===== src/rtl/cdb_arbiter.sv =====
// -----------------------------------------------------------------------------
// cdb_arbiter
//
// Common Data Bus arbiter for the Tomasulo datapath. Every functional unit
// hands its finished result (value + reservation-station tag) over a
// valid/ready handshake into a private one-entry slot. Each cycle one full
// slot is granted and its contents are broadcast on the CDB as a registered,
// single-cycle pulse that the reservation stations and the register status
// table snoop.
//
// Build option:
//   CDB_ARB_FIXED_PRIO_EN  defined   -> lowest-index full slot always wins
//                                       (unit 0, the R-type ALU, has priority);
//                                       no round-robin pointer exists.
//                          undefined -> round-robin search starting at ptr.
//
// Parameters:
//   N_REQ   number of requesting units (2..8)
//   DATA_W  result width
//   TAG_W   reservation-station tag width (tag 0 = no producer)
//
// Ports:
//   Clock      in   rising-edge clock
//   Resetn     in   asynchronous active-low reset
//   Req        in   [N_REQ]         unit i offers a result
//   Data       in   [N_REQ*DATA_W]  unit i value at [i*DATA_W +: DATA_W]
//   Tag        in   [N_REQ*TAG_W]   unit i tag at [i*TAG_W +: TAG_W]
//   Ready      out  [N_REQ]         combinational; slot i accepts this cycle
//   Stall      in                   CDB consumers cannot take a broadcast
//   CDB_Valid  out                  registered broadcast valid
//   CDB_Data   out  [DATA_W]        registered broadcast value
//   CDB_Tag    out  [TAG_W]         registered broadcast tag
//   CDB_Src    out  [3]             registered index of the granted unit
//   Pending    out  [N_REQ]         registered slot-full flags
// -----------------------------------------------------------------------------
module cdb_arbiter #(
  parameter int N_REQ  = 4,
  parameter int DATA_W = 16,
  parameter int TAG_W  = 3
) (
  input  logic                    Clock,
  input  logic                    Resetn,
  input  logic [N_REQ-1:0]        Req,
  input  logic [N_REQ*DATA_W-1:0] Data,
  input  logic [N_REQ*TAG_W-1:0]  Tag,
  output logic [N_REQ-1:0]        Ready,
  input  logic                    Stall,
  output logic                    CDB_Valid,
  output logic [DATA_W-1:0]       CDB_Data,
  output logic [TAG_W-1:0]        CDB_Tag,
  output logic [2:0]              CDB_Src,
  output logic [N_REQ-1:0]        Pending
);

  // Unpacked views of the flat input buses
  logic [DATA_W-1:0] req_data [N_REQ];
  logic [TAG_W-1:0]  req_tag  [N_REQ];

  // Slot storage and state
  logic [DATA_W-1:0] slot_data_reg [N_REQ];
  logic [TAG_W-1:0]  slot_tag_reg  [N_REQ];
  logic [N_REQ-1:0]  pending_reg;
  logic [N_REQ-1:0]  pending_next;

  logic              cdb_valid_reg;
  logic [DATA_W-1:0] cdb_data_reg;
  logic [TAG_W-1:0]  cdb_tag_reg;
  logic [2:0]        cdb_src_reg;

  // Arbitration
  logic [N_REQ-1:0]  grant;
  logic [2:0]        grant_idx;
  logic              grant_found;
  logic              fire;
  logic [N_REQ-1:0]  accept;
  logic [DATA_W-1:0] sel_data;
  logic [TAG_W-1:0]  sel_tag;

`ifndef CDB_ARB_FIXED_PRIO_EN
  logic [2:0]        ptr_reg;
`endif

  // ---------------------------------------------------------------------------
  // Grant search. Round-robin is done as two linear passes: the first only
  // considers slots at or above ptr, the second (reached only if the first
  // found nothing) takes the lowest full slot, which is the wrapped part of
  // the search. The fixed-priority build is just the second pass.
  // ---------------------------------------------------------------------------
  always_comb begin
    grant_found = 1'b0;
    grant_idx   = 3'd0;
`ifndef CDB_ARB_FIXED_PRIO_EN
    for (int i = 0; i < N_REQ; i++) begin
      if (!grant_found && pending_reg[i] && (3'(i) >= ptr_reg)) begin
        grant_found = 1'b1;
        grant_idx   = 3'(i);
      end
    end
`endif
    for (int i = 0; i < N_REQ; i++) begin
      if (!grant_found && pending_reg[i]) begin
        grant_found = 1'b1;
        grant_idx   = 3'(i);
      end
    end
  end

  always_comb begin
    grant    = '0;
    sel_data = '0;
    sel_tag  = '0;
    for (int i = 0; i < N_REQ; i++) begin
      grant[i] = grant_found && (3'(i) == grant_idx);
      if (grant[i]) begin
        sel_data = slot_data_reg[i];
        sel_tag  = slot_tag_reg[i];
      end
    end
  end

  assign fire = grant_found & ~Stall;

  // Ready never looks at Req, so a unit may gate Req on Ready without a loop.
  assign Ready  = ~pending_reg | (grant & {N_REQ{~Stall}});
  assign accept = Req & Ready;

  // ---------------------------------------------------------------------------
  // Per-slot unpacking and next-state. An accepted result takes precedence
  // over the clear from a same-edge broadcast (refill); a tag-0 result is
  // accepted but leaves the slot empty so it is never broadcast.
  // ---------------------------------------------------------------------------
  generate
    for (genvar gi = 0; gi < N_REQ; gi++) begin : g_slot
      assign req_data[gi] = Data[gi*DATA_W +: DATA_W];
      assign req_tag[gi]  = Tag[gi*TAG_W +: TAG_W];
      assign pending_next[gi] = accept[gi] ? (|req_tag[gi])
                                           : (pending_reg[gi] & ~(fire & grant[gi]));
    end
  endgenerate

  // Slot payload needs no reset: it is only observed while Pending is set.
  always_ff @(posedge Clock) begin
    for (int i = 0; i < N_REQ; i++) begin
      if (accept[i]) begin
        slot_data_reg[i] <= req_data[i];
        slot_tag_reg[i]  <= req_tag[i];
      end
    end
  end

  always_ff @(posedge Clock or negedge Resetn) begin
    if (!Resetn) begin
      pending_reg   <= '0;
      cdb_valid_reg <= 1'b0;
      cdb_data_reg  <= '0;
      cdb_tag_reg   <= '0;
      cdb_src_reg   <= '0;
    end else begin
      pending_reg   <= pending_next;
      cdb_valid_reg <= fire;
      // On a stalled or idle edge the bus payload holds its last value.
      if (fire) begin
        cdb_data_reg <= sel_data;
        cdb_tag_reg  <= sel_tag;
        cdb_src_reg  <= grant_idx;
      end
    end
  end

`ifndef CDB_ARB_FIXED_PRIO_EN
  // Pointer moves just past the slot that was broadcast.
  always_ff @(posedge Clock or negedge Resetn) begin
    if (!Resetn) begin
      ptr_reg <= 3'd0;
    end else if (fire) begin
      ptr_reg <= (grant_idx == 3'(N_REQ - 1)) ? 3'd0 : grant_idx + 3'd1;
    end
  end
`endif

  assign CDB_Valid = cdb_valid_reg;
  assign CDB_Data  = cdb_data_reg;
  assign CDB_Tag   = cdb_tag_reg;
  assign CDB_Src   = cdb_src_reg;
  assign Pending   = pending_reg;

endmodule


===== config.mk =====
export PLATFORM = ihp-sg13g2
export DESIGN_NAME = cdb_arbiter
export DESIGN_NICKNAME = d
export VERILOG_FILES = /design/src/rtl/cdb_arbiter.sv
export SDC_FILE = /design/constraint.sdc
export NUM_CORES = 1
export LEC_CHECK = 0
export BUFFER_PORTS_ARGS = -buffer_cell sg13g2_buf_4
export CORE_MARGIN = 25
export CORE_UTILIZATION = 52
export CTS_CLUSTER_DIAMETER = 50
export CTS_CLUSTER_SIZE = 6
export DETAILED_ROUTE_END_ITERATION = 8
export PLACE_DENSITY = 0.79
export SYNTH_ARGS = -nofsm -noshare
export SYNTH_HDL_FRONTEND = slang
export SYNTH_SLANG_ARGS = --single-unit

===== constraint.sdc =====
create_clock -name Clock -period 1.7 [get_ports Clock]
set_clock_uncertainty 0.15 [all_clocks]
set_input_delay 0.34 -clock Clock [delete_from_list [all_inputs] [get_ports Clock]]
set_output_delay 0.34 -clock Clock [all_outputs]
set_load 0.1 [all_outputs]

==> results.cfg, run 1 <==
[layout]
largest_register_ff_count = 64
layout.cells.non_filler = 669
final_layout_size_suffix_gt1_share_pct = 25.0
insertedDiodeCount = 0
design.final.nets = 739
areaGrowthSynthToFinish_pct = 37.0

[power_and_ir_drop]
power_leakage_nw = 362
clockPowerShare_pct = 12.5
sw_frac_of_total_pct = 31.4
combPwrFrac_pct = 37.8
power.internal_w = 0.00752
sequentialPowerShare_pct = 49.7
cellPowerDensity_mw_per_mm2 = 941
peakVddDrop_mv = 8.94
switchingPower_w = 0.00343
total_power_w = 0.0110

[timing]
max_freq_mhz = 560
timing.max_slew.rel_slack_pct = 90.2
timing_hold_violations_final = 0
final-max-slew-violation-count = 0
post-route-worst-setup-slack_ns = -0.0860
grt_setup_unrepaired = true
timing_worst_slew_pin_value_ns = 0.245
post_route_worst_hold_slack_ns = 0.0357
final.min_clock_period_ns = 1.79
finalCritPeriodShare_pct = 105
drv_fanout = 1
setup_viol = 19

[logic_synthesis]
muxShareOfSynthArea_pct = 16.2
complex_gate_fraction_of_the_synthesized_area_pct = 10.8
dominant_synthesized_flop_cell = dfrbpq_1
post_synth_xor_area_fraction_pct = 0
synth_simple_gate_area_share_pct = 4.98
post_synth_inst_count = 389
post_synthesis_sequential_area_ratio_pct = 60.0
synthesis.yosys.warnings = 1
synth.lib_cells_used.distinct = 27
post_synth.cell_area_avg_um2 = 21.8
synth_seq_cells = 104
synth_comb_area_leader = multiplexers
syn-cell-area_mm2 = 0.00850

[placement]
gp_congestion = 0.547
io_buffers = 112
detailedPlacementHpwl_mm = 14.4
setup_ws_pre_cts_ns = 0.0763
dp.cells = 589

[floorplan]
tapCellCount = 0
num_io_pins = 114
die_height_um = 178
floorplan.core_area_mm2 = 0.0159
rows = 33
die_w_um = 178
initial_utilization_pct = 53.6
die_area_mm2 = 0.0316

[setup_path]
critical_path_arrival_ns = 1.30
timing.setup.critical_path_class = reg -> out
critPathLaunchType = flip-flop
rr_startpoint = ptr_reg[1]
critPathMaxFanout = 5
path_cells = buf_8 -> nor2b_1 -> a221oi_1 -> o21ai_1 -> buf_2 -> buf_16
setup.worst_path.end_class = output port
crit_path_top_delay_cell = a221oi_1
worst_path_largest_cell_delay_ns = 0.24
critPathLaunch = ptr_reg[1]
timing.critical_path.required_ns = 1.21

[routing]
drt_first_pass_iters = 4
drt_wl_total_mm = 18.3
drt-metal2-wl_mm = 9.62
vias_per_cell = 5.41
vias = 3619
route.metal3.wl_mm = 8.41
routed_length_per_instance_um = 27.4
wl_metal4_um = 289
drc = 0
antenna_violating_nets_post_route = 0
initialDrtViolationCount = 139

[outcome]
outcome = complete, but fails checks
failing_checks = max-fanout violations, negative setup slack

[global_routing]
gr-usage-all-layers_pct = 7.79
largest_net_degree_at_the_start_of_global_routing = 17
antenna_found_initial = 0
globalRoute.totalOverflow = 0
grt_pass1_vias = 3896
grt_first_pass_wirelength_mm = 26.7

[run]
drv.max_cap_violation_count = 0

[clock_tree]
cts_buffer_depth = 2
cts_buffers = 17
htree_levels = 4
tritoncts = built
cts_root_buf = buf_4
clkSinkCount = 104
cts-hold-fix-buffers = 0
clkLatencyLatePin_ns = 0.34
clk_pin_slew_ns = 0.04

[min_path]
hold_path.class = in -> reg
hold_path_startpoint = Req[0]
[logic make-up after synthesis]
kind of cell	after synthesis
compound gates	83
buf+inv	77
flops	104
mux	76
other cells	2
simple gates	47
[power by group through the flow]
stage                     logic [W]  registers, W  clock network, W
after floorplan             0.00187       0.00623                 0
after global placement      0.00357       0.00544                 0
after detailed placement    0.00365       0.00548                 0
after CTS                   0.00390       0.00544           0.00139
after global routing        0.00444       0.00555           0.00149
final                       0.00414       0.00544           0.00137
[cell usage after synthesis (2+ instances only)]
cell type | count | area [µm²]
nand2b_2 | 2 | 29.0
o21ai_1 | 16 | 145
a221oi_1 | 22 | 319
buf_8 | 7 | 165
nor3_1 | 24 | 218
mux2_1 | 76 | 1380
a21oi_1 | 23 | 209
nand2_1 | 4 | 29.0
buf_16 | 2 | 90.7
dfrbpq_1 | 104 | 5090
inv_1 | 51 | 278
buf_1 | 14 | 102
nand3_1 | 2 | 18.1
nor2_1 | 9 | 65.3
a22oi_1 | 20 | 217
buf_2 | 2 | 18.1
[cells in the final DEF (no fill, tap or decap), types with 2 or more instances in the layout]
master | synthesis | final
dfrbpq_1 | 104 | 98
a22oi_1 | 20 | 20
tiehi | 1 | 76
nand2_1 | 4 | 4
buf_8 | 7 | 26
buf_2 | 2 | 14
nor3_1 | 24 | 23
nor2_2 | 0 | 2
o21ai_1 | 16 | 16
mux2_1 | 76 | 76
nor2_1 | 9 | 7
nand3_1 | 2 | 2
nand2b_2 | 2 | 2
inv_1 | 51 | 58
nor3_2 | 1 | 2
a221oi_1 | 22 | 22
buf_4 | 1 | 112
buf_1 | 14 | 70
a21oi_1 | 23 | 23
dfrbpq_2 | 0 | 6
[stage by stage]
step	TNS, ns	util, %	area [µm²]
2_1_floorplan	-19.03	-	9050
3_3_place_gp	0	67.0	10600
3_5_place_dp	0	67.0	10600
4_1_cts	-0.00792	72.1	11400
5_1_grt	-2.06	73.4	11600
6_report	-0.287	73.4	11600
[routing by layer]
metal	GRT usage (%)	part of all wire, %	vias to the layer above
Metal1	-	-	1931
Metal5	0	0.11	-
Metal3	13.0	46	52
Metal2	18.7	52	1632
Metal4	0.101	1.6	4
[worst paths after layout]
check | endpoint | slack, ns | depth (start not counted)
worst min-delay path | Pending[0] | 0.04 | 3
min in group asynchronous | CDB_Tag[0] | 0.05 | 1
worst min register to register | CDB_Data[10] | 0.15 | 2
max in group asynchronous | CDB_Data[15] | 1.05 | 2
worst max-delay path | Ready[0] | -0.09 | 6
worst max register to register | Pending[0] | -0.02 | 15
[area by class of cell]
cell class,instances,area [µm²]
tie,77,559
multi-input combinational,206,2730
inverter,51,279
clock buffer,24,443
fill,655,4230
sequential,104,5110
clock inverter,8,43.5
timing repair buffer,199,2480
[worst max-delay path: cells and delay by family, from the launching register on]
| family | cells | cell delay, ns |
|---|---|---|
| AND/OR/NAND/NOR | 1 | 0.07 |
| AO/OA/AOI/OAI | 2 | 0.39 |
| flip-flops | 1 | 0.21 |
| buffers and inverters | 3 | 0.29 |
[repair_timing]
item,4_1_cts,5_1_grt
setup endpoints to repair,3,54
pin swaps,4,7
resized for setup,7,23
setup buffers,39,11
hold endpoints to repair,0,0
No activity file was read; power rests on OpenSTA's default activity.
==> run 2, diff against run 1 <==
ABC_AREA = 1   (was not set)
PLACE_DENSITY = 0.78   (was 0.79)
==> run 2 against run 1 <==
Effect of this change:
- the run still ends with max-fanout violations, negative setup slack unresolved
- core utilization is 2.4 points lower
- maximum frequency is 2.7% lower
- clock-buffer cell count is 2 lower
- flip-flop and latch count stayed put
- non-clock buffer count is 15 lower
- critical path type unchanged
- critical endpoint is now Ready[2]
- largest cell class unchanged
- largest power group unchanged
==> results.cfg, run 2 <==
[outcome]
outcome = complete, but fails checks
failing_checks = max-fanout violations, negative setup slack

[setup_path]
critPathLaunchType = flip-flop
worstSetupPathDepth = 8
worst-path-buf-inv = 2
critical_path.reg2reg.endpoint = slot_tag_reg[0][2]
critPathLaunch = Pending[1]
timing.critical_path.required_ns = 1.21
timing.setup.critical_path_class = reg -> out
reg2reg_slack_ns = 0.01
critPathMaxFanout = 6
r2r.worst_path.cells = 14
setup.worst_path.end_class = output port
worst_path_largest_cell_delay_ns = 0.23
crit_path_top_delay_cell = dfrbpq_2
worst_path_most_repeated_cell = nand2_2
rr_startpoint = ptr_reg[0]
critical-path-top-delay-family = simple AND/OR/NAND/NOR gates
path_cells = inv_2 -> nand2_2 -> a21oi_2 -> nand4_1 -> nand2_1 -> nand3_1 -> nand2_2 -> buf_8
cp-endpoint = Ready[2]
critical_path_arrival_ns = 1.35

[power_and_ir_drop]
sw_frac_of_total_pct = 34.7
switchingPower_w = 0.00387
sequentialPowerShare_pct = 48.5
power_leakage_nw = 392
power.internal_w = 0.00729
peakVddDrop_mv = 12.2
cellPowerDensity_mw_per_mm2 = 930
combPwrFrac_pct = 39.4
clockPowerShare_pct = 12.1

[timing]
timing_hold_violations_final = 0
setup_viol = 3
drv_fanout = 1
final.min_clock_period_ns = 1.84
max_freq_mhz = 545
finalCritPeriodShare_pct = 108
post_route_worst_hold_slack_ns = 0.0270
timing.max_slew.rel_slack_pct = 90.7
timing_worst_slew_pin_value_ns = 0.232
final-max-slew-violation-count = 0
grt_setup_unrepaired = true
post-route-worst-setup-slack_ns = -0.136

[layout]
largest_register_ff_count = 64
design.final.nets = 880
final_layout_size_suffix_gt1_share_pct = 25.9
mostFrequentLayoutCell = nand2_1
areaGrowthSynthToFinish_pct = 32.3
layout.cells.non_filler = 808
insertedDiodeCount = 0
mostFrequentLayoutCells = nand2_1, buf_4, dfrbpq_1

[floorplan]
num_io_pins = 114
die_height_um = 182
tapCellCount = 0
floorplan.core_area_mm2 = 0.0169
initial_utilization_pct = 53.6
rows = 34
die_w_um = 182
die_area_mm2 = 0.0331

[logic_synthesis]
yosys_top_cell_by_area = dfrbpq_1
post_synth_xor_area_fraction_pct = 0
post_synth_main_area_contributors = dfrbpq_1, nand2_1, nand3_1, nor2_1, nand2_2
post_synth_most_frequent_cells = nand2_1, dfrbpq_1, nand3_1, nor2_1, inv_1
most_common_cell_in_the_synthesized_netlist = nand2_1
post_synth_inst_count = 550
syn-cell-area_mm2 = 0.00907
synth_seq_cells = 104
synth_simple_gate_area_share_pct = 27.5
dominant_synthesized_flop_cell = dfrbpq_1
post_synthesis_sequential_area_ratio_pct = 56.2
synth_comb_area_leader = simple AND/OR/NAND/NOR gates
synthesis.yosys.warnings = 1
post_synth.cell_area_avg_um2 = 16.5
area_share_of_the_largest_cell_type_after_synthesis_pct = 56.2
synth.lib_cells_used.distinct = 22
muxShareOfSynthArea_pct = 3.80
complex_gate_fraction_of_the_synthesized_area_pct = 5.28

[placement]
detailedPlacementHpwl_mm = 17.1
gp_congestion = 0.557
io_buffers = 112
setup_ws_pre_cts_ns = 0.0295
dp.cells = 751

[routing]
vias_per_cell = 5.24
initialDrtViolationCount = 210
vias = 4235
drt_first_pass_iters = 4
drc = 0
antenna_violating_nets_post_route = 0
routed_length_per_instance_um = 25.5
drt_wl_total_mm = 20.6

[min_path]
hold_path_startpoint = Data[0]
hold_path.class = in -> reg

[clock_tree]
tritoncts = built
cts_buffers = 17
htree_levels = 4
clk_pin_slew_ns = 0.04
cts_buffer_depth = 2
clkLatencyLatePin_ns = 0.34
cts_root_buf = buf_4
clkSinkCount = 104

[global_routing]
gr-usage-all-layers_pct = 8.29
globalRoute.totalOverflow = 0
antenna_found_initial = 0
grt_pass1_vias = 4339
largest_net_degree_at_the_start_of_global_routing = 17
grt_first_pass_wirelength_mm = 30.6

[run]
drv.max_cap_violation_count = 0
-- run 2: final cells by class --
class	instances	area (µm²)
inverters	42	238
clock inverters	8	43.5
clock buffers	22	428
multi-input cells	371	3330
tie cells	77	559
fillers	801	4900
repair buffers	184	2300
flip-flops and latches	104	5100
-- run 2: worst reg2reg max path: cells and delay by family (launching register included) --
family,cells,stage delay (ns)
AO/OA/AOI/OAI,1,0.06
buffers and inverters,4,0.43
flip-flops,1,0.19
AND/OR/NAND/NOR,9,0.75
-- run 2: cell families after synthesis --
| logic type | count (synthesis) |
|---|---|
| AND/OR/NAND/NOR | 302 |
| other | 2 |
| multiplexers | 19 |
| flip-flops | 104 |
| buffers and inverters | 73 |
| AO/OA/AOI/OAI | 50 |
-- run 2: repair_timing --
item	in CTS	in global routing
pin swaps	5	11
hold endpoints to repair	0	2
endpoints found under the setup margin	4	73
hold buffers	0	2
setup buffers	11	14
gates resized for setup	6	29
-- run 2: how the worst min path moves through the flow --
| stage | end | slack [ns] | cells after the start |
|---|---|---|---|
| floorplan | slot_data_reg[2][10] | 0.11 | 2 |
| CTS | slot_data_reg[2][4] | 0.004 | 3 |
| global placement | slot_data_reg[2][15] | 0.13 | 2 |
| finish | slot_data_reg[0][0] | 0.03 | 3 |
| global route | slot_data_reg[0][10] | 0.005 | 3 |
| detailed placement | slot_data_reg[0][5] | 0.13 | 2 |
-- run 2: metal layers --
| metal | global-route usage, % | wire (µm) | vias to the layer above |
|---|---|---|---|
| Metal5 | 0 | 44 | - |
| Metal4 | 0.683 | 1070 | 4 |
| Metal3 | 13.0 | 8980 | 118 |
| Metal2 | 20.4 | 10500 | 1847 |
| Metal1 | - | - | 2266 |
-- run 2: power by group through the flow --
stage,combinational (W),clock (W),sequential (W)
5_1_grt,0.00476,0.00147,0.00550
4_1_cts,0.00421,0.00138,0.00541
3_3_place_gp,0.00394,0,0.00543
2_1_floorplan,0.00219,0,0.00621
3_5_place_dp,0.00406,0,0.00544
6_report,0.00440,0.00135,0.00541
-- run 2: metrics by stage --
| step | util (%) | area [µm²] | total power (W) | setup TNS, ns |
|---|---|---|---|---|
| CTS | 69.7 | 11800 | 0.0110 | -0.301 |
| global placement | 66.2 | 11200 | 0.00937 | 0 |
| floorplan | - | 9670 | 0.00840 | -8.79 |
| detailed placement | 66.2 | 11200 | 0.00950 | 0 |
| global route | 71.0 | 12000 | 0.0117 | -1.93 |
| finish | 71.0 | 12000 | 0.0112 | -0.379 |
==> run 3, diff against run 2 <==
HOLD_SLACK_MARGIN = 0.1   (was not set)
REMOVE_ABC_BUFFERS = 1   (was not set)
==> run 3 against run 2 <==
Effect of this change:
- the run still ends with max-fanout violations, negative setup slack unresolved
- sequential share of layout area shrank 3.9 points
- combinational power grew 2%
- routed wire length grew 6.6%
- core utilization grew 7.2 points
- critical path type unchanged
- power grew 0.15%
- flip-flop and latch count is the same
- die area is the same
- register-to-register slack lost 0.04 ns
- final cell count grew 9.3%
- critical path depth grew 1
==> results.cfg, run 3 (synthesized netlist as in run 2, its figures left out) <==
[routing]
drt_first_pass_iters = 4
initialDrtViolationCount = 224
antenna_violating_nets_post_route = 0
vias = 4620
drc = 0
drt-metal2-wl_mm = 12.3
drt_wl_total_mm = 21.9
wl_metal4_um = 811
routed_length_per_instance_um = 24.9
route.metal3.wl_mm = 8.79
vias_per_cell = 5.23

[outcome]
outcome = complete, but fails checks
failing_checks = max-fanout violations, negative setup slack

[floorplan]
die_area_mm2 = 0.0331
initial_utilization_pct = 53.6
die_w_um = 182
num_io_pins = 114
die_height_um = 182
rows = 34
floorplan.core_area_mm2 = 0.0169
tapCellCount = 0

[clock_tree]
htree_levels = 4
cts_root_buf = buf_4
clkSinkCount = 104
cts_buffers = 17
clk_pin_slew_ns = 0.04
clkLatencyLatePin_ns = 0.33
tritoncts = built
cts_buffer_depth = 2

[setup_path]
critical_path.reg2reg.endpoint = slot_data_reg[2][4]
critPathLaunchType = flip-flop
setup.worst_path.end_class = output port
r2r.worst_path.cells = 13
rr_startpoint = ptr_reg[0]
critPathMaxFanout = 2
timing.critical_path.required_ns = 1.21
timing.setup.critical_path_class = reg -> out
reg2reg_slack_ns = -0.03
critical_path_arrival_ns = 1.35

[placement]
gp_congestion = 0.544
detailedPlacementHpwl_mm = 16.5
io_buffers = 112
dp.cells = 754

[layout]
insertedDiodeCount = 0
mostFrequentLayoutCells = nand2_1, buf_4, dfrbpq_1
mostFrequentLayoutCell = nand2_1
multi_input_area_mm2 = 0.00333
layout_filler_cell_count = 676
largest_register_ff_count = 64
layout.cells.non_filler = 883
final_layout_size_suffix_gt1_share_pct = 21.7
layout.area.seq_mm2 = 0.00510
design.final.nets = 960
areaGrowthSynthToFinish_pct = 45.7

[timing]
timing_worst_slew_pin_value_ns = 0.253
max_freq_mhz = 545
post_route_worst_hold_slack_ns = 0.138
final.min_clock_period_ns = 1.84
setup_viol = 11
grt_setup_unrepaired = true
finalCritPeriodShare_pct = 108
timing_hold_violations_final = 0
final-max-slew-violation-count = 0
post-route-worst-setup-slack_ns = -0.136
drv_fanout = 1
timing.max_slew.rel_slack_pct = 89.9

[run]
drv.max_cap_violation_count = 0

[min_path]
hold-path-cell-count = 2
hold_path_startpoint = slot_data_reg[0][14]
hold_path.class = reg -> reg
whs_endpoint = slot_data_reg[0][14]

[power_and_ir_drop]
cellPowerDensity_mw_per_mm2 = 846
power.internal_w = 0.00729
power_leakage_nw = 351
total_power_w = 0.0112
sequentialPowerShare_pct = 48.1
sw_frac_of_total_pct = 34.7
clockPowerShare_pct = 11.7
peakVddDrop_mv = 10.8
combPwrFrac_pct = 40.2
switchingPower_w = 0.00388

[global_routing]
gr-usage-all-layers_pct = 8.88
globalRoute.totalOverflow = 0
grt_pass1_vias = 4748
largest_net_degree_at_the_start_of_global_routing = 17
antenna_found_initial = 0
grt_first_pass_wirelength_mm = 33.2
-- run 3: timing repair --
action                     CTS  global route
hold buffers                83             0
gates resized for setup     11            15
setup endpoints to repair    6            66
setup buffers               11            11
pin swaps                    2             4
hold endpoints to repair    80             0
-- run 3: power by group through the flow --
stage               clock (W)  sequential, W  combinational [W]
floorplan                   0        0.00620            0.00184
global placement            0        0.00538            0.00392
detailed placement          0        0.00541            0.00403
CTS                   0.00134        0.00538            0.00433
global route          0.00142        0.00547            0.00482
finish                0.00131        0.00538            0.00449
-- run 3: cell type report --
cell class                      instances  share of cell area, %
Sequential cell                       104                   38.6
Timing Repair Buffer                  264                   26.9
Multi-Input combinational cell        371                   25.2
Tie cell                               77                   4.23
Clock buffer                           17                   2.97
Inverter                               42                   1.77
Clock inverter                          8                  0.330
-- run 3: how the worst max path moves through the flow --
stage / from / end / slack, ns / cells past startpoint
after floorplan: Pending[1] / slot_data_reg[3][0] / -1.20 / 7
after global placement: Pending[2] / slot_data_reg[0][6] / 0.09 / 12
after detailed placement: Pending[2] / slot_data_reg[0][6] / 0.02 / 12
after CTS: ptr_reg[0] / Ready[0] / -0.09 / 10
after global routing: ptr_reg[0] / Ready[0] / -0.25 / 10
final: ptr_reg[0] / Ready[2] / -0.14 / 9
-- run 3: critical path, stage by stage (launching register included) --
cell	delay, ns
dfrbpq_2	0.20
inv_2	0.04
nand2_2	0.04
nand2_2	0.07
a21oi_2	0.09
nand4_1	0.18
nand2_2	0.09
nand3_1	0.12
nand2_2	0.08
buf_8	0.12
-- run 3: layer usage --
layer   track usage [%]  share of wire (%)
Metal2             24.0                 56
Metal3             12.7                 40
Metal4           0.0268                3.7
Metal5                0               0.11
-- run 3: stage by stage --
| stage | instance area (µm²) | setup slack [ns] | setup TNS, ns | utilization, % |
|---|---|---|---|---|
| 2_1_floorplan | 9200 | -1.20 | -74.89 | - |
| 5_1_grt | 13200 | -0.254 | -4.68 | 78.2 |
| 3_3_place_gp | 11200 | 0.0921 | 0 | 66.1 |
| 6_report | 13200 | -0.136 | -0.501 | 78.2 |
| 3_5_place_dp | 11200 | 0.0242 | 0 | 66.1 |
| 4_1_cts | 13100 | -0.0871 | -0.332 | 77.5 |
